$ cat src/rtl/usc_rv_pkg.sv
// usc_rv_pkg: shared info-field layout, issue bundle type and divider states for the issue controller.
package usc_rv_pkg;
  localparam int USC_RV_INFO_W = 10;
  localparam int INFO_INVALID  = 9;
  localparam int INFO_EXEC     = 8;
  localparam int INFO_LSU      = 7;
  localparam int INFO_BRANCH   = 6;
  localparam int INFO_MUL      = 5;
  localparam int INFO_DIV      = 4;
  localparam int INFO_CSR      = 3;
  localparam int INFO_RDV      = 2;
  localparam int INFO_FPAGE    = 1;
  localparam int INFO_FFETCH   = 0;
  // invalid | mul | div | csr | fault_page | fault_fetch: any of these keeps a pair from dual issue
  localparam logic [USC_RV_INFO_W-1:0] INFO_NODUAL_M = 10'b10_0011_1011;
  typedef struct packed {
    logic                     vld;
    logic [31:0]              instr;
    logic [31:0]              pc;
    logic [USC_RV_INFO_W-1:0] info;
  } iss_bundle_t;
  typedef enum logic [0:0] {DIV_IDLE = 1'b0, DIV_BUSY = 1'b1} div_state_e;
endpackage

$ cat src/rtl/usc_rv_issue_ctrl_if.sv
// usc_rv_issue_ctrl_if: fetch-queue, writeback-clear and issue-bundle signals of the issue controller.
interface usc_rv_issue_ctrl_if;
  import usc_rv_pkg::*;
  logic                     flush_i, stall_i;
  logic                     slot0_vld_i, slot1_vld_i;
  logic [31:0]              slot0_instr_i, slot1_instr_i, slot0_pc_i, slot1_pc_i;
  logic [USC_RV_INFO_W-1:0] slot0_info_i, slot1_info_i;
  logic                     slot0_pop_o, slot1_pop_o;
  logic                     wb_clr_vld_i;
  logic [4:0]               wb_clr_rd_i;
  logic                     iss0_vld_o, iss1_vld_o;
  logic [31:0]              iss0_instr_o, iss1_instr_o, iss0_pc_o, iss1_pc_o;
  logic [USC_RV_INFO_W-1:0] iss0_info_o, iss1_info_o;
  logic                     div_busy_o;
  modport slave (
    input  flush_i, stall_i, slot0_vld_i, slot1_vld_i, slot0_instr_i, slot1_instr_i,
           slot0_pc_i, slot1_pc_i, slot0_info_i, slot1_info_i, wb_clr_vld_i, wb_clr_rd_i,
    output slot0_pop_o, slot1_pop_o, iss0_vld_o, iss1_vld_o, iss0_instr_o, iss1_instr_o,
           iss0_pc_o, iss1_pc_o, iss0_info_o, iss1_info_o, div_busy_o
  );
  modport master (
    output flush_i, stall_i, slot0_vld_i, slot1_vld_i, slot0_instr_i, slot1_instr_i,
           slot0_pc_i, slot1_pc_i, slot0_info_i, slot1_info_i, wb_clr_vld_i, wb_clr_rd_i,
    input  slot0_pop_o, slot1_pop_o, iss0_vld_o, iss1_vld_o, iss0_instr_o, iss1_instr_o,
           iss0_pc_o, iss1_pc_o, iss0_info_o, iss1_info_o, div_busy_o
  );
endinterface

$ cat src/rtl/usc_rv_scoreboard.sv
// usc_rv_scoreboard: pending-register mask; set wins over a same-cycle clear, x0 never pending.
module usc_rv_scoreboard (
  input  logic            clk_i,
  input  logic            rstn_i,
  input  logic [1:0]      set_vld_i,
  input  logic [1:0][4:0] set_rd_i,
  input  logic            clr_vld_i,
  input  logic [4:0]      clr_rd_i,
  input  logic [5:0][4:0] qry_rd_i,
  output logic [5:0]      qry_hit_o
);
  logic [31:0] pend_q, pend_d, set_m, clr_m;
  always_comb begin
    set_m = '0;
    clr_m = '0;
    for (int k = 0; k < 2; k++) if (set_vld_i[k]) set_m[set_rd_i[k]] = 1'b1;
    if (clr_vld_i) clr_m[clr_rd_i] = 1'b1;
    pend_d = ((pend_q & ~clr_m) | set_m) & ~32'd1;
    for (int k = 0; k < 6; k++) qry_hit_o[k] = pend_q[qry_rd_i[k]];
  end
  always_ff @(posedge clk_i or negedge rstn_i)
    if (!rstn_i) pend_q <= '0;
    else pend_q <= pend_d;
endmodule

$ cat src/rtl/usc_rv_issue_ctrl.sv
// usc_rv_issue_ctrl: in-order issue of fetch-queue slot0 (+slot1) with scoreboard and divider occupancy.
// Dual issue is built only when USC_RV_DUAL_ISSUE_EN is defined; otherwise slot1 never pops.
module usc_rv_issue_ctrl
  import usc_rv_pkg::*;
#(
  parameter int SUPPORT_MULDIV = 1,
  parameter int DIV_LAT        = 34
) (
  input logic                clk_i,
  input logic                rstn_i,
  usc_rv_issue_ctrl_if.slave bus
);
`ifdef USC_RV_DUAL_ISSUE_EN
  localparam bit DUAL_EN = 1'b1;
`else
  localparam bit DUAL_EN = 1'b0;
`endif
  localparam bit MD = SUPPORT_MULDIV != 0;
  localparam logic [0:0] ST_IDLE = DIV_IDLE;
  localparam logic [0:0] ST_BUSY = DIV_BUSY;
  logic [USC_RV_INFO_W-1:0] inf0, inf1, inf0_iss;
  logic [4:0]               rd0, rd1;
  logic [5:0][4:0]          qry;
  logic [5:0]               hit;
  logic [1:0]               set_vld;
  logic                     div_busy, raw, dual_ok, pop0, pop1;
  iss_bundle_t              iss0_q, iss0_d, iss1_q, iss1_d;
  assign inf0 = bus.slot0_info_i;
  assign inf1 = bus.slot1_info_i;
  assign rd0  = bus.slot0_instr_i[11:7];
  assign rd1  = bus.slot1_instr_i[11:7];
  assign qry  = {rd1, bus.slot1_instr_i[24:20], bus.slot1_instr_i[19:15],
                 rd0, bus.slot0_instr_i[24:20], bus.slot0_instr_i[19:15]};
  assign raw  = inf0[INFO_RDV] && rd0 != 5'd0 && (rd0 == qry[3] || rd0 == qry[4] || rd0 == rd1);
  assign pop0 = bus.slot0_vld_i && !bus.flush_i && !bus.stall_i && !(|hit[2:0]) &&
                !(MD && inf0[INFO_DIV] && div_busy);
  assign dual_ok = bus.slot1_vld_i && !(|(inf0 & INFO_NODUAL_M)) && !(|(inf1 & INFO_NODUAL_M)) &&
                   !inf0[INFO_BRANCH] && !(inf0[INFO_LSU] && inf1[INFO_LSU]) && !raw && !(|hit[5:3]);
  assign pop1 = DUAL_EN && pop0 && dual_ok;
  assign bus.slot0_pop_o = rstn_i && pop0;
  assign bus.slot1_pop_o = rstn_i && pop1;
  assign set_vld[0] = pop0 && inf0[INFO_RDV] && (inf0[INFO_LSU] || (MD && inf0[INFO_DIV]));
  assign set_vld[1] = pop1 && inf1[INFO_RDV] && (inf1[INFO_LSU] || (MD && inf1[INFO_DIV]));
  usc_rv_scoreboard u_sb (
    .clk_i     (clk_i),
    .rstn_i    (rstn_i),
    .set_vld_i (set_vld),
    .set_rd_i  ({rd1, rd0}),
    .clr_vld_i (bus.wb_clr_vld_i),
    .clr_rd_i  (bus.wb_clr_rd_i),
    .qry_rd_i  (qry),
    .qry_hit_o (hit)
  );
  always_comb begin
    inf0_iss = inf0;
    inf0_iss[INFO_INVALID] = inf0[INFO_INVALID] || (!MD && (inf0[INFO_MUL] || inf0[INFO_DIV]));
    iss0_d = iss0_q;
    iss1_d = iss1_q;
    if (bus.flush_i) begin
      iss0_d.vld = 1'b0;
      iss1_d.vld = 1'b0;
    end else if (!bus.stall_i) begin
      iss0_d.vld = 1'b0;
      iss1_d.vld = 1'b0;
      if (pop0) iss0_d = '{vld: 1'b1, instr: bus.slot0_instr_i, pc: bus.slot0_pc_i, info: inf0_iss};
      if (pop1) iss1_d = '{vld: 1'b1, instr: bus.slot1_instr_i, pc: bus.slot1_pc_i, info: inf1};
    end
  end
  always_ff @(posedge clk_i or negedge rstn_i)
    if (!rstn_i) begin
      iss0_q <= '0;
      iss1_q <= '0;
    end else begin
      iss0_q <= iss0_d;
      iss1_q <= iss1_d;
    end
  assign bus.iss0_vld_o   = iss0_q.vld;
  assign bus.iss0_instr_o = iss0_q.instr;
  assign bus.iss0_pc_o    = iss0_q.pc;
  assign bus.iss0_info_o  = iss0_q.info;
  assign bus.iss1_vld_o   = iss1_q.vld;
  assign bus.iss1_instr_o = iss1_q.instr;
  assign bus.iss1_pc_o    = iss1_q.pc;
  assign bus.iss1_info_o  = iss1_q.info;
  assign bus.div_busy_o   = div_busy;
  if (MD) begin : g_div
    logic [0:0] st_q, st_d;
    logic [5:0] cnt_q, cnt_d;
    // counter runs DIV_LAT-1 down to 0 while busy, giving DIV_LAT busy cycles
    always_comb begin
      st_d  = st_q;
      cnt_d = cnt_q;
      if (st_q == ST_IDLE) begin
        if (pop0 && inf0[INFO_DIV]) begin
          st_d  = ST_BUSY;
          cnt_d = 6'(DIV_LAT - 1);
        end
      end else begin
        st_d  = cnt_q == 6'd0 ? ST_IDLE : ST_BUSY;
        cnt_d = cnt_q == 6'd0 ? cnt_q : cnt_q - 6'd1;
      end
    end
    always_ff @(posedge clk_i or negedge rstn_i)
      if (!rstn_i) begin
        st_q  <= ST_IDLE;
        cnt_q <= '0;
      end else begin
        st_q  <= st_d;
        cnt_q <= cnt_d;
      end
    assign div_busy = st_q == ST_BUSY;
  end else begin : g_nodiv
    assign div_busy = 1'b0;
  end
endmodule

$ cat src/flat_wrapper.sv
// flat-port wrapper written by rule: the top's interface ports become plain ports
module usc_rv_issue_ctrl_flat import usc_rv_pkg::*;
#(
  parameter int SUPPORT_MULDIV = 1,
  parameter int DIV_LAT        = 34
)
  (clk_i, rstn_i, bus_flush_i, bus_stall_i, bus_slot0_vld_i, bus_slot1_vld_i, bus_slot0_instr_i, bus_slot1_instr_i, bus_slot0_pc_i, bus_slot1_pc_i, bus_slot0_info_i, bus_slot1_info_i, bus_wb_clr_vld_i, bus_wb_clr_rd_i, bus_slot0_pop_o, bus_slot1_pop_o, bus_iss0_vld_o, bus_iss1_vld_o, bus_iss0_instr_o, bus_iss1_instr_o, bus_iss0_pc_o, bus_iss1_pc_o, bus_iss0_info_o, bus_iss1_info_o, bus_div_busy_o);
  usc_rv_issue_ctrl_if bus_i ();
  input logic clk_i;
  input logic rstn_i;
  input wire logic [$bits(bus_i.flush_i)-1:0] bus_flush_i;
  input wire logic [$bits(bus_i.stall_i)-1:0] bus_stall_i;
  input wire logic [$bits(bus_i.slot0_vld_i)-1:0] bus_slot0_vld_i;
  input wire logic [$bits(bus_i.slot1_vld_i)-1:0] bus_slot1_vld_i;
  input wire logic [$bits(bus_i.slot0_instr_i)-1:0] bus_slot0_instr_i;
  input wire logic [$bits(bus_i.slot1_instr_i)-1:0] bus_slot1_instr_i;
  input wire logic [$bits(bus_i.slot0_pc_i)-1:0] bus_slot0_pc_i;
  input wire logic [$bits(bus_i.slot1_pc_i)-1:0] bus_slot1_pc_i;
  input wire logic [$bits(bus_i.slot0_info_i)-1:0] bus_slot0_info_i;
  input wire logic [$bits(bus_i.slot1_info_i)-1:0] bus_slot1_info_i;
  input wire logic [$bits(bus_i.wb_clr_vld_i)-1:0] bus_wb_clr_vld_i;
  input wire logic [$bits(bus_i.wb_clr_rd_i)-1:0] bus_wb_clr_rd_i;
  output wire logic [$bits(bus_i.slot0_pop_o)-1:0] bus_slot0_pop_o;
  output wire logic [$bits(bus_i.slot1_pop_o)-1:0] bus_slot1_pop_o;
  output wire logic [$bits(bus_i.iss0_vld_o)-1:0] bus_iss0_vld_o;
  output wire logic [$bits(bus_i.iss1_vld_o)-1:0] bus_iss1_vld_o;
  output wire logic [$bits(bus_i.iss0_instr_o)-1:0] bus_iss0_instr_o;
  output wire logic [$bits(bus_i.iss1_instr_o)-1:0] bus_iss1_instr_o;
  output wire logic [$bits(bus_i.iss0_pc_o)-1:0] bus_iss0_pc_o;
  output wire logic [$bits(bus_i.iss1_pc_o)-1:0] bus_iss1_pc_o;
  output wire logic [$bits(bus_i.iss0_info_o)-1:0] bus_iss0_info_o;
  output wire logic [$bits(bus_i.iss1_info_o)-1:0] bus_iss1_info_o;
  output wire logic [$bits(bus_i.div_busy_o)-1:0] bus_div_busy_o;
  assign bus_i.flush_i = bus_flush_i;
  assign bus_i.stall_i = bus_stall_i;
  assign bus_i.slot0_vld_i = bus_slot0_vld_i;
  assign bus_i.slot1_vld_i = bus_slot1_vld_i;
  assign bus_i.slot0_instr_i = bus_slot0_instr_i;
  assign bus_i.slot1_instr_i = bus_slot1_instr_i;
  assign bus_i.slot0_pc_i = bus_slot0_pc_i;
  assign bus_i.slot1_pc_i = bus_slot1_pc_i;
  assign bus_i.slot0_info_i = bus_slot0_info_i;
  assign bus_i.slot1_info_i = bus_slot1_info_i;
  assign bus_i.wb_clr_vld_i = bus_wb_clr_vld_i;
  assign bus_i.wb_clr_rd_i = bus_wb_clr_rd_i;
  assign bus_slot0_pop_o = bus_i.slot0_pop_o;
  assign bus_slot1_pop_o = bus_i.slot1_pop_o;
  assign bus_iss0_vld_o = bus_i.iss0_vld_o;
  assign bus_iss1_vld_o = bus_i.iss1_vld_o;
  assign bus_iss0_instr_o = bus_i.iss0_instr_o;
  assign bus_iss1_instr_o = bus_i.iss1_instr_o;
  assign bus_iss0_pc_o = bus_i.iss0_pc_o;
  assign bus_iss1_pc_o = bus_i.iss1_pc_o;
  assign bus_iss0_info_o = bus_i.iss0_info_o;
  assign bus_iss1_info_o = bus_i.iss1_info_o;
  assign bus_div_busy_o = bus_i.div_busy_o;
  usc_rv_issue_ctrl #(.SUPPORT_MULDIV(SUPPORT_MULDIV), .DIV_LAT(DIV_LAT)) u_core (.clk_i(clk_i), .rstn_i(rstn_i), .bus(bus_i));
endmodule
$ cat config.mk
export PLATFORM = ihp-sg13g2
export DESIGN_NAME = usc_rv_issue_ctrl_flat
export DESIGN_NICKNAME = d
export VERILOG_FILES = /design/src/rtl/usc_rv_pkg.sv /design/src/rtl/usc_rv_issue_ctrl_if.sv /design/src/rtl/usc_rv_scoreboard.sv /design/src/rtl/usc_rv_issue_ctrl.sv /design/src/flat_wrapper.sv
export SDC_FILE = /design/constraint.sdc
export NUM_CORES = 1
export LEC_CHECK = 0
export BUFFER_PORTS_ARGS = -buffer_cell sg13g2_buf_2
export CORE_MARGIN = 20
export CORE_UTILIZATION = 48
export CTS_CLUSTER_SIZE = 5
export DETAILED_ROUTE_END_ITERATION = 12
export GPL_TIMING_DRIVEN = 0
export PLACE_DENSITY_LB_ADDON = 0.12
export SLEW_MARGIN = 20
export SYNTH_ARGS = -nofsm -noshare
export SYNTH_HDL_FRONTEND = slang
export SYNTH_SLANG_ARGS = --single-unit
$ cat constraint.sdc
create_clock -name clk_i -period 1.9 [get_ports clk_i]
set_input_delay 0.095 -clock clk_i [delete_from_list [all_inputs] [get_ports clk_i]]
set_output_delay 0.095 -clock clk_i [all_outputs]
set_load 0.01 [all_outputs]
-- After elaboration in Yosys (flattened, before gate mapping)
Index checks and enable logic that the tools add are counted.
- mux-type cells: 23
- eq/ne operators: 2
- bitwise operators: 5
- $add $sub $neg: 1
- order comparisons: 6
- reductions and logical operators: 21
- operator list (operator ; number):
    2-to-1 mux 75 bit ; 3
    2-to-1 mux 32 bit ; 2
    bitwise AND 32 bit ; 1
    inverter 32 bit ; 1
    OR 32 bit ; 1
    < comparator 5 x 6 -> 1 bit, second input constant ; 4
    2-to-1 mux 6 bit ; 3
    binary-select mux 1 bit (select 5 bit) ; 3
    logical AND 1 bit ; 11
    demux 1 bit (select 5 bit) ; 2
    greater-or-equal comparator 5 x 1 -> 1 bit, second input constant ; 2
    2-to-1 mux 1 bit ; 10
    zero test 6 bit ; 1
    subtractor 6 x 1 -> 6 bit, second input constant ; 1
    zero test 1 bit ; 4
    inequality test 2 bit, second input constant ; 2
    AND reduction 3 bit ; 1
    OR reduction 3 bit ; 1
    inverter 1 bit ; 2
    AND reduction 2 bit ; 1
    nonzero test 2 bit ; 1
    logical OR 1 bit ; 1
- input bits: 160
- output and inout bits: 153
- flip-flop bits (word level): 114

-- Depth between registers and ports, before layout
Gate-level depths: netlist of run 1.
- depth after elaboration: 10
- mapped depth: 10

-- Cells and area by module
Synthesis of run 1 repeated with hierarchy kept, for this count alone.
- cell total of the unflattened synthesis: 682
- area total of the unflattened synthesis: 12969.9 um2
- modules (own cells, without submodules) (module ; seq. area each (um2) ; area each (um2) ; instances ; cells an instance):
    usc_rv_issue_ctrl ; 4017.1 ; 6642.5 ; 1 ; 292
    usc_rv_scoreboard ; 1518.7 ; 6327.4 ; 1 ; 390

-- Worst setup path before layout of run 1
OpenSTA, ideal clock, no wires.
- kind: reg-to-reg
- from: register u_core.u_sb.pend_q[31]
- to: register u_core.iss0_q (netlist bit u_core.bus.iss0_info_o[0])
- setup time: 122 ps
- period minus slack after synthesis: 1372 ps
- stages on the path, launching flop included: 9
- arrival time: 1250 ps
- path buffers: 2
- path slack: 528 ps
- cells stage by stage: dfrbpq_1 > mux4_1 > nor2b_1 > a221oi_1 > and4_1 > and4_1 > buf_8 > buf_8 > mux2_1
- cells in the longest elaborated chain, start to end: 7
- elaborated cells on any way between the ends: 11
- RTL lines (what ; RTL line ; RTL):
    start, declared ; usc_rv_scoreboard.sv:12 ; logic [31:0] pend_q, pend_d, set_m, clr_m;
    start signal, assigned ; usc_rv_scoreboard.sv:23 ; else pend_q <= pend_d;
    binary-select mux 1 bit (select 5 bit) ; usc_rv_scoreboard.sv:19 ; for (int k = 0; k < 6; k++) qry_hit_o[k] = pend_q[qry_rd_i[k]];
    2-to-1 mux 1 bit (not written as such) ; usc_rv_scoreboard.sv:19 ;
    OR reduction 3 bit * ; usc_rv_issue_ctrl.sv:35 ; assign pop0 = bus.slot0_vld_i && !bus.flush_i && !bus.stall_i && !(|hit[2:0]) &&
    zero test 1 bit * ; usc_rv_issue_ctrl.sv:35 ;
    logical AND 1 bit * (2 in a row) ; usc_rv_issue_ctrl.sv:35 ;
    AND reduction 3 bit (no line) * ; -- ;
    end signal, assigned ; usc_rv_issue_ctrl.sv:74 ; iss0_q <= iss0_d;
    end, declared ; usc_rv_issue_ctrl.sv:27 ; iss_bundle_t iss0_q, iss0_d, iss1_q, iss1_d;
Every way passes the cells marked *; elsewhere a longest branch is shown, timed or not. The select of a mux whose other input is x is not followed.
A chain may end at the register's enable or synchronous reset.

-- Final worst setup path of run 1
- from: register u_core.u_sb.pend_q[31]
- to: output port bus_slot0_pop_o
- cells in the longest elaborated chain, start to end: 7
- elaborated cells on any way between the ends: 11
- RTL lines (what ; RTL line ; RTL):
    binary-select mux 1 bit (select 5 bit) ; usc_rv_scoreboard.sv:19 ;
    2-to-1 mux 1 bit (not written as such) ; usc_rv_scoreboard.sv:19 ;
    OR reduction 3 bit * ; usc_rv_issue_ctrl.sv:35 ;
    zero test 1 bit * ; usc_rv_issue_ctrl.sv:35 ;
    logical AND 1 bit * (2 in a row) ; usc_rv_issue_ctrl.sv:35 ;
    logical AND 1 bit * ; usc_rv_issue_ctrl.sv:40 ; assign bus.slot0_pop_o = rstn_i && pop0;
    end, declared ; flat_wrapper.sv:23 ; output wire logic [$bits(bus_i.slot0_pop_o)-1:0] bus_slot0_pop_o;
Marked as above.

==> flow_metrics.py, run 1 <==
metrics = {
    "route": {
        "firstDrtPassIters": 5,
        "metal3_length_um": 13300,
        "wl_metal4_um": 938,
        "drcViolationCount": 0,
        "wl_per_cell_um": 32.7,
        "ant_nets": 0,
        "routed.top_layer": "Metal5",
        "route.vias.total": 5339,
        "via_per_inst": 5.70,
        "wl_metal2_um": 16400,
        "totalWireLength_um": 30700,
        "drt_iter0_drc": 302,
    },
    "place": {
        "io_buffers": 150,
        "place.gp.congestion": 0.604,
        "hpwl_um": 21400,
        "place_ws_ns": -0.147,
    },
    "power_and_ir_drop": {
        "ir_worst_vdd_mv": 6.07,
        "combPwrFrac_pct": 17.9,
        "power_frac_clock_pct": 35.8,
        "p_switching_uw": 2110,
        "p_int_uw": 7700,
        "power.density_mw_per_mm2": 627,
        "seqPwrFrac_pct": 46.3,
        "p_sw_share_pct": 21.5,
        "leakage_uw": 0.518,
    },
    "synth": {
        "yosys_warnings": 1,
        "yosys_most_used_dff": "dfrbpq_1",
        "synth_mux_area_share_pct": 20.8,
        "synth_most_common_cell": "dfrbpq_1",
        "synth_top_area_share_pct": 51.7,
        "synth_compound_area_share_pct": 7.53,
        "yosys-top-cells-count": "113 x dfrbpq_1, 87 x buf_1, 85 x mux2_1, 70 x o21ai_1, 42 x nand2_1",
        "synth_comb_area_leader": "multiplexers",
        "synth_cell_type_count": 30,
        "synth-simple-area-share_pct": 8.95,
        "synth-xor-area-share_pct": 0.407,
        "ys_seq_elements": 113,
        "avgSynthCellArea_um2": 20.0,
        "seq_area_frac_synth_pct": 51.7,
        "synth_cells": 536,
        "synth_top_area_cell": "dfrbpq_1",
        "syn_area_mm2": 0.0107,
        "yosys-top-cells-area": "dfrbpq_1 52%, mux2_1 14%, mux4_1 6.4%",
    },
    "grt": {
        "grt_overflow": 0,
        "grt_usage_pct": 11.3,
        "first_global_vias": 5465,
        "grt_max_degree": 17,
        "antenna_found_initial": 0,
        "grt_pass1_wl_um": 44500,
    },
    "timing": {
        "clock_skew_ns": 0.0146,
        "drv_fanout": 1,
        "max_freq_mhz": 547,
        "worst_pin_slew_ns": 0.448,
        "period_share_pct": 96.3,
        "fin_ws_ns": 0.0712,
        "setup_viol": 0,
        "whs_ns": 0.0283,
        "slew_headroom_pct": 82.1,
        "finalHoldViolCount": 0,
        "rsz0062_at_grt": "no",
        "drv_slew": 0,
        "fin_crit_ns": 1.83,
    },
    "flow_run": {
        "maxCapViolations": 0,
    },
    "setup_path": {
        "critPathKind": "reg2out",
        "r2r_slack_ns": 0.08,
        "required_ns": 1.80,
        "startpoint_type": "flop",
        "crit_path_max_fanout": 8,
        "r2r-start": "u_core.u_sb.pend_q[31]$_DFF_PN0_",
        "cp.arrival_ns": 1.73,
        "ff2ff_path_depth": 10,
        "end_kind": "output port",
        "worstReg2RegEnd": "u_core.bus.iss0_pc_o[26]$_DFFE_PN0P_",
    },
    "final_layout": {
        "antenna_cells": 0,
        "final_nets": 1083,
        "area_delta_synth_final_pct": 46.3,
        "drive_above_1_share_pct": 25.4,
    },
    "clock_tree": {
        "clkLatencyLatePin_ns": 0.37,
        "cts_root_buf": "buf_8",
        "clk_pin_slew_ns": 0.02,
        "cts_made_buffers": 49,
        "h-tree-depth": 5,
        "clock_sinks": 113,
        "cts_tree": "done",
        "clockBufferDepth": 3,
    },
    "outcome": {
        "violations": "max-fanout violations",
        "status": "finished with violations",
    },
    "hold_path": {
        "hold_path_depth": 3,
        "holdCritStartpoint": "bus_slot0_instr_i[8]",
        "min_to": "u_core.bus.iss0_instr_o[8]$_DFFE_PN0P_",
        "hold_class": "in2reg",
    },
    "floorplanning": {
        "core_mm2": 0.0214,
        "die_h_um": 189,
        "pin_count": 313,
        "taps": 0,
        "die_w_um": 189,
        "rows": 38,
        "die_area_mm2": 0.0358,
        "initial_core_util_pct": 50.1,
    },
}
-- worst max-delay path, stage by stage (launching register included) --
cell and delay (ns):
dfrbpq_1 0.20, mux4_1 0.20, nor2b_1 0.08, a221oi_1 0.14, and4_1 0.19, and4_1 0.16, buf_8 0.09, buf_8 0.07
buf_8 0.08, and2_1 0.09, buf_2 0.09
-- cells by family (layout without fill, tap and decap cells) --
group	Yosys count	in the layout
DFF	113	113
xor gates and xnor gates	3	3
other	1	76
buffers and inverters	123	448
muxes	103	103
and+or+nand+nor	108	108
AOI/OAI and AO/OA	85	85
-- metal layers --
layer	GRT usage, %	vias up
Metal5	0	-
Metal4	0.0620	2
Metal3	17.0	168
Metal2	29.4	2528
Metal1	-	2641
-- power groups by stage --
stage	Combinational [uW]	Sequential, uW	Clock, uW
5_1_grt	1900	4590	3650
2_1_floorplan	671	4610	0
3_5_place_dp	1600	4520	0
3_3_place_gp	1570	4500	0
4_1_cts	1710	4500	3500
6_report	1760	4540	3510
-- layout make-up --
type	count	area [um2]
plain buffers	110	1050
clock buffers	49	1500
clock inverters	15	81.6
fillers	848	5720
inverters	13	70.8
multi-input cells	299	4040
flip-flops and latches	113	5550
tie cells	76	552
repair buffers	261	2810
-- worst max path at each step --
stage	from	end	slack, ns	depth (start not counted)
4_1_cts	u_core.u_sb.pend_q[23]$_DFF_PN0_	u_core.bus.iss0_instr_o[25]$_DFFE_PN0P_	0.002	10
2_1_floorplan	u_core.u_sb.pend_q[31]$_DFF_PN0_	u_core.bus.iss0_info_o[0]$_DFFE_PN0P_	0.53	8
3_3_place_gp	rstn_i	u_core.bus.iss0_pc_o[3]$_DFFE_PN0P_	0.17	1
6_report	u_core.u_sb.pend_q[31]$_DFF_PN0_	bus_slot0_pop_o	0.07	10
5_1_grt	u_core.u_sb.pend_q[16]$_DFF_PN0_	bus_slot0_pop_o	0.005	10
3_5_place_dp	bus_slot0_instr_i[15]	u_core.bus.iss0_info_o[6]$_DFFE_PN0P_	-0.15	11
-- through the flow --
stage | cell area (um2) | utilization [%] | TNS (ns) | total power [uW] | instances
after floorplan | 11200 | - | 0 | 5280 | 611
after global placement | 12600 | 59.0 | 0 | 6070 | 761
after detailed placement | 12900 | 60.3 | -6.05 | 6120 | 801
after CTS | 15600 | 73.1 | 0 | 9710 | 935
after global routing | 15700 | 73.2 | 0 | 10100 | 936
final | 15700 | 73.2 | 0 | 9810 | 936
-- what timing repair did --
action | in CTS | in global routing
pin swaps | 1 | 3
setup endpoints to repair | 1 | 41
endpoints found under the hold margin | 68 | 0
gates resized for setup | 6 | 10
hold buffers | 68 | 0
setup buffers | 2 | 1
-- cells in the final DEF (no fill, tap or decap), types with 5 or more instances in the layout --
| cell | instances |
|---|---|
| dfrbpq_1 | 105 |
| nand2_1 | 42 |
| mux4_1 | 18 |
| a21oi_1 | 7 |
| buf_16 | 16 |
| dfrbpq_2 | 8 |
| buf_1 | 123 |
| inv_1 | 28 |
| nor2_1 | 11 |
| nor3_1 | 11 |
| nand4_1 | 6 |
| a221oi_1 | 5 |
| tielo | 76 |
| nor2b_1 | 12 |
| buf_2 | 162 |
| mux2_1 | 85 |
| nand3b_1 | 5 |
| o21ai_1 | 70 |
| dlygate4sd3_1 | 68 |
| buf_8 | 47 |
-- state kept, by name (all words and copies together) (netlist names) --
register and cells:
u_core.bus.iss0_vld_o 1, u_core.bus.div_busy_o 1, u_core.bus.iss0_instr_o 32, u_core.u_sb.pend_q 31
u_core.bus.iss0_info_o 10, u_core.bus.iss0_pc_o 32, u_core.g_div.cnt_q 6
(Power assumes the default switching activity.)
==> run 2: changes to the inputs <==
==> constraint.sdc (replaced) <==
create_clock -name clk_i -period 1.85 [get_ports clk_i]
set_input_delay 0.0925 -clock clk_i [delete_from_list [all_inputs] [get_ports clk_i]]
set_output_delay 0.0925 -clock clk_i [all_outputs]
set_load 0.01 [all_outputs]
==> run 2 against run 1 <==
Compared with the run above:
- the run still ends with max-fanout violations unresolved
- worst setup slack gained 0.0017 ns
- global-route usage is the same
- register-to-register slack gained 0.04 ns
- via count shrank 0.21%
- routed wire length grew 0.55%
- final cell count grew 0.96%
- cell area grew 0.92%
- clock skew grew 0.0010 ns
- critical path depth is the same
- total power grew 3.0%
- clock power grew 3%
- largest power group unchanged
- highest routed layer unchanged
==> flow_metrics.py, run 2 (same netlist as run 1, synthesis figures left out) <==
metrics = {
    "outcome": {
        "status": "finished with violations",
        "violations": "max-fanout violations",
    },
    "timing": {
        "drv_fanout": 1,
        "finalHoldViolCount": 0,
        "max_freq_mhz": 563,
        "period_share_pct": 96.1,
        "drv_slew": 0,
        "setup_viol": 0,
        "whs_ns": 0.0385,
        "worst_pin_slew_ns": 0.410,
        "rsz0062_at_grt": "no",
        "clock_skew_ns": 0.0156,
        "setup_tns_ns": 0,
        "fin_crit_ns": 1.78,
        "slew_headroom_pct": 83.7,
    },
    "power_and_ir_drop": {
        "leakage_uw": 0.514,
        "power.density_mw_per_mm2": 640,
        "power.total_uw": 10100,
        "ir_worst_vdd_mv": 11.5,
    },
    "grt": {
        "grt_overflow": 0,
        "antenna_found_initial": 0,
        "grt_pass1_wl_um": 44700,
        "grt_max_degree": 17,
        "grt_usage_pct": 11.3,
        "first_global_vias": 5513,
    },
    "route": {
        "via_per_inst": 5.64,
        "route.vias.total": 5328,
        "firstDrtPassIters": 4,
        "drcViolationCount": 0,
        "wl_per_cell_um": 32.6,
        "drt_iter0_drc": 325,
        "ant_nets": 0,
        "totalWireLength_um": 30800,
    },
    "setup_path": {
        "crit_path_max_fanout": 4,
        "startpoint_type": "flop",
        "r2r_slack_ns": 0.12,
        "startpoint": "u_core.u_sb.pend_q[28]$_DFF_PN0_",
        "cp.arrival_ns": 1.68,
        "required_ns": 1.76,
        "critPathKind": "reg2out",
        "end_kind": "output port",
        "r2r-start": "u_core.u_sb.pend_q[28]$_DFF_PN0_",
    },
    "clock_tree": {
        "clk_pin_slew_ns": 0.02,
        "h-tree-depth": 5,
        "cts_made_buffers": 49,
        "cts_root_buf": "buf_8",
        "clkLatencyLatePin_ns": 0.37,
        "clock_sinks": 113,
        "clockBufferDepth": 3,
        "cts_tree": "done",
    },
    "floorplanning": {
        "pin_count": 313,
        "die_h_um": 189,
        "taps": 0,
        "core_mm2": 0.0214,
        "initial_core_util_pct": 50.1,
        "die_area_mm2": 0.0358,
        "die_w_um": 189,
        "rows": 38,
    },
    "final_layout": {
        "layout_commonest_cell": "buf_2",
        "fill_cells": 830,
        "layout_common_cells": "160 x buf_2, 131 x buf_1, 99 x dfrbpq_1, 85 x mux2_1, 76 x tielo",
        "drive_above_1_share_pct": 25.9,
        "area_delta_synth_final_pct": 47.7,
        "seq_area_mm2": 0.00556,
        "final_nets": 1092,
        "antenna_cells": 0,
        "multi_input_area_mm2": 0.00404,
        "fin_util_pct": 73.9,
        "final_cell_area_mm2": 0.0158,
    },
    "flow_run": {
        "maxCapViolations": 0,
    },
    "place": {
        "placed_area_mm2": 0.0129,
        "io_buffers": 150,
        "hpwl_um": 21400,
        "place.gp.congestion": 0.604,
    },
    "hold_path": {
        "hold_class": "in2async",
    },
}
run 2: stage by stage:
stage / std cells / setup slack, ns
3_5_place_dp: 801 / -0.194
5_1_grt: 945 / 0.00211
4_1_cts: 935 / 0.00295
6_report: 945 / 0.0729
3_3_place_gp: 761 / 0.118
2_1_floorplan: 611 / 0.478
run 2: repair_timing:
action	CTS	global route
hold buffers	68	1
setup endpoints to repair	1	13
setup buffers	2	9
gates resized for setup	15	12
endpoints found under the hold margin	69	1
pin swaps	2	3
run 2: where the power goes:
part | switching, uW | internal (uW)
sequential | 315 | 4350
clock | 1040 | 2580
combinational | 835 | 983
run 2: worst paths after layout:
check | cells after the start | to
worst max register to register | 10 | u_core.bus.iss0_pc_o[27]$_DFFE_PN0P_
worst max-delay path | 10 | bus_slot0_pop_o
worst min-delay path | 2 | u_core.g_div.cnt_q[5]$_DFFE_PN0P_
worst min register to register | 2 | u_core.u_sb.pend_q[31]$_DFF_PN0_
min in group clk_i | 2 | u_core.bus.iss0_instr_o[22]$_DFFE_PN0P_
max in group asynchronous | 5 | u_core.bus.iss0_instr_o[21]$_DFFE_PN0P_
run 2: critical path, stage by stage (launching register included):
cell	delay, ns
dfrbpq_2	0.20
mux4_1	0.18
nor2b_2	0.09
a221oi_1	0.14
and4_1	0.17
and4_1	0.16
buf_8	0.09
buf_16	0.07
buf_16	0.06
and2_1	0.08
buf_2	0.09
run 2: final cells by class:
type | instances | area share [%]
Inverter | 13 | 0.448
Sequential cell | 113 | 35.2
Timing Repair Buffer | 270 | 18.5
Tie cell | 76 | 3.49
Multi-Input combinational cell | 299 | 25.6
Buffer | 110 | 6.79
Clock inverter | 15 | 0.517
Clock buffer | 49 | 9.52
run 2: per-layer routing:
layer   share of wire (%)  wire length, um  track usage (%)
Metal5              0.042               13                0
Metal4                2.7              821                0
Metal3                 43            13300             17.0
Metal2                 54            16700             29.4
==> run 3: changes to the inputs <==
--- a/config.mk
+++ b/config.mk
@@ -5,11 +5,11 @@
 export SDC_FILE = /design/constraint.sdc
 export NUM_CORES = 1
 export LEC_CHECK = 0
-export BUFFER_PORTS_ARGS = -buffer_cell sg13g2_buf_2
 export CORE_MARGIN = 20
-export CORE_UTILIZATION = 48
+export CORE_UTILIZATION = 62
 export CTS_CLUSTER_SIZE = 5
 export DETAILED_ROUTE_END_ITERATION = 12
+export DONT_BUFFER_PORTS = 1
 export GPL_TIMING_DRIVEN = 0
 export PLACE_DENSITY_LB_ADDON = 0.12
 export SLEW_MARGIN = 20
==> constraint.sdc (replaced) <==
create_clock -name clk_i -period 1.85 [get_ports clk_i]
set_input_delay 0.185 -clock clk_i [delete_from_list [all_inputs] [get_ports clk_i]]
set_output_delay 0.185 -clock clk_i [all_outputs]
set_load 0.01 [all_outputs]
==> run 3 against run 2 <==
Compared with the run above:
- the flow finishes with violations (max-fanout violations, negative setup slack)
- total power is 19% lower
- non-clock buffer count down 146
- sequential cell count did not move
- cell area decreased by 12%
- first-iteration DRC count grew 20%
- register-to-register slack got worse by 0.12 ns
- worst hold slack got worse by 0.0057 ns
- global-route usage up 1.8 points
- combinational power is 42% lower
- fmax down 5.4%
- sequential share of layout area is 4.6 points higher
- critical path type unchanged
- largest power group unchanged
==> flow_metrics.py, run 3 (same netlist as run 1, synthesis figures left out) <==
metrics = {
    "route": {
        "drcViolationCount": 0,
        "ant_nets": 0,
        "via_per_inst": 6.36,
        "wl_per_cell_um": 36.8,
        "firstDrtPassIters": 5,
        "totalWireLength_um": 29400,
        "drt_iter0_drc": 391,
        "route.vias.total": 5079,
    },
    "timing": {
        "setup_tns_ns": -0.0303,
        "worst_pin_slew_ns": 0.416,
        "rsz0062_at_grt": "yes",
        "drv_slew": 0,
        "period_share_pct": 102,
        "fin_crit_ns": 1.88,
        "drv_fanout": 3,
        "clock_skew_ns": 0.0194,
        "max_freq_mhz": 532,
        "setup_viol": 2,
        "finalHoldViolCount": 0,
        "whs_ns": 0.0328,
        "slew_headroom_pct": 83.4,
        "fin_ws_ns": -0.0280,
    },
    "power_and_ir_drop": {
        "combPwrFrac_pct": 12.8,
        "seqPwrFrac_pct": 60.4,
        "power_frac_clock_pct": 26.7,
        "power.density_mw_per_mm2": 586,
        "leakage_uw": 0.316,
        "p_sw_share_pct": 23.2,
        "p_int_uw": 6280,
        "p_switching_uw": 1900,
        "ir_worst_vdd_mv": 8.77,
    },
    "outcome": {
        "status": "finished with violations",
        "violations": "max-fanout violations, negative setup slack",
    },
    "grt": {
        "first_global_vias": 5124,
        "grt_max_degree": 77,
        "grt_overflow": 0,
        "antenna_found_initial": 0,
        "grt_usage_pct": 13.1,
        "grt_pass1_wl_um": 41700,
    },
    "final_layout": {
        "instances_no_fill": 799,
        "antenna_cells": 0,
        "final_nets": 946,
        "layout_common_cells": "123 x buf_1, 99 x dfrbpq_1, 85 x mux2_1, 76 x tielo, 76 x dlygate4sd3_1",
        "drive_above_1_share_pct": 12.6,
        "layout_commonest_cell": "buf_1",
        "fill_cells": 532,
        "area_delta_synth_final_pct": 30.5,
    },
    "floorplanning": {
        "die_h_um": 171,
        "die_area_mm2": 0.0294,
        "die_w_um": 171,
        "taps": 0,
        "core_mm2": 0.0168,
        "rows": 34,
        "pin_count": 313,
        "initial_core_util_pct": 63.5,
    },
    "clock_tree": {
        "cts_made_buffers": 49,
        "cts_tree": "done",
        "clock_sinks": 113,
        "cts_root_buf": "buf_4",
        "clockBufferDepth": 3,
        "h-tree-depth": 5,
        "clk_pin_slew_ns": 0.04,
        "clkLatencyLatePin_ns": 0.44,
    },
    "setup_path": {
        "end_kind": "output port",
        "crit_family": "simple AND/OR/NAND/NOR gates",
        "cp.arrival_ns": 1.69,
        "r2r_slack_ns": 0,
        "cpPeakStageDelay_ns": 0.21,
        "r2r-start": "u_core.u_sb.pend_q[29]$_DFF_PN0_",
        "path_depth": 8,
        "critPathKind": "reg2out",
        "path_buf_inv": 2,
        "worstReg2RegEnd": "u_core.bus.iss0_pc_o[11]$_DFFE_PN0P_",
        "slowest_stage": "dfrbpq_2",
        "startpoint_type": "flop",
        "required_ns": 1.66,
        "path_common_cell": "and4_1",
        "worstPathCellList": "mux4_1 -> nor2b_1 -> a221oi_1 -> and4_1 -> and4_1 -> buf_8 -> buf_16 -> and2_2",
        "crit_path_max_fanout": 4,
        "ff2ff_path_depth": 10,
    },
    "hold_path": {
        "hold_path_depth": 3,
        "min_to": "u_core.u_sb.pend_q[12]$_DFF_PN0_",
        "hold_class": "in2reg",
        "holdCritStartpoint": "bus_wb_clr_rd_i[4]",
    },
    "flow_run": {
        "maxCapViolations": 0,
    },
    "place": {
        "hpwl_um": 18500,
        "place.gp.congestion": 0.611,
        "place_inst": 631,
        "io_buffers": 0,
    },
}
## run 3: cell type report
| class | instances | area (um2) | share of cell area (%) |
|---|---|---|---|
| multi-input combinational | 299 | 4040 | 29.0 |
| sequential | 113 | 5560 | 39.8 |
| clock buffer | 49 | 856 | 6.13 |
| tie | 76 | 552 | 3.95 |
| clock inverter | 15 | 81.6 | 0.585 |
| buffer | 110 | 1080 | 7.74 |
| inverter | 13 | 70.8 | 0.507 |
| timing repair buffer | 124 | 1720 | 12.3 |
## run 3: how the worst max path moves through the flow
stage,startpoint,end,slack [ns]
detailed placement,bus_slot0_instr_i[15],u_core.bus.iss0_pc_o[29]$_DFFE_PN0P_,-0.25
CTS,u_core.u_sb.pend_q[31]$_DFF_PN0_,bus_slot0_pop_o,-0.04
floorplan,bus_slot0_instr_i[15],bus_slot0_pop_o,0.37
finish,u_core.u_sb.pend_q[29]$_DFF_PN0_,bus_slot0_pop_o,-0.03
global route,u_core.u_sb.pend_q[30]$_DFF_PN0_,bus_slot0_pop_o,-0.09
global placement,bus_slot0_instr_i[15],bus_slot0_pop_o,0.27
## run 3: stage by stage
| step | util, % | setup slack, ns | instance area, um2 | power, uW |
|---|---|---|---|---|
| 3_5_place_dp | 67.6 | -0.254 | 11400 | 5740 |
| 3_3_place_gp | 66.8 | 0.266 | 11200 | 5690 |
| 4_1_cts | 81.2 | -0.0427 | 13700 | 7950 |
| 6_report | 82.9 | -0.0280 | 14000 | 8180 |
| 2_1_floorplan | - | 0.374 | 11200 | 5420 |
| 5_1_grt | 82.9 | -0.0880 | 14000 | 8450 |
## run 3: repair_timing
| item | 4_1_cts | 5_1_grt |
|---|---|---|
| endpoints found under the hold margin | 115 | 38 |
| setup buffers | 11 | 11 |
| gates resized for setup | 16 | 20 |
| hold buffers | 73 | 5 |
| pin swaps | 4 | 6 |
| endpoints found under the setup margin | 1 | 75 |
## run 3: power groups by stage
| stage | clock (uW) | combinational [uW] | sequential (uW) |
|---|---|---|---|
| floorplan | 0 | 689 | 4730 |
| global placement | 0 | 759 | 4930 |
| detailed placement | 0 | 795 | 4940 |
| CTS | 2110 | 923 | 4920 |
| global route | 2320 | 1120 | 5010 |
| finish | 2190 | 1050 | 4940 |
## run 3: metal layers
layer   wire length (um)  GRT usage, %  part of all wire, %
Metal2             14400          32.8                   49
Metal3             13100          19.7                   44
Metal4              1900          1.40                  6.5
Metal5                19        0.0245                0.065
## run 3: worst register-to-register path, stage by stage (launching register included)
cell      delay, ns
dfrbpq_2       0.21
mux4_1         0.20
nor2b_1        0.08
a221oi_1       0.16
and4_1         0.20
and4_1         0.16
buf_8          0.09
buf_2          0.16
buf_8          0.12
buf_2          0.15
mux2_1         0.20
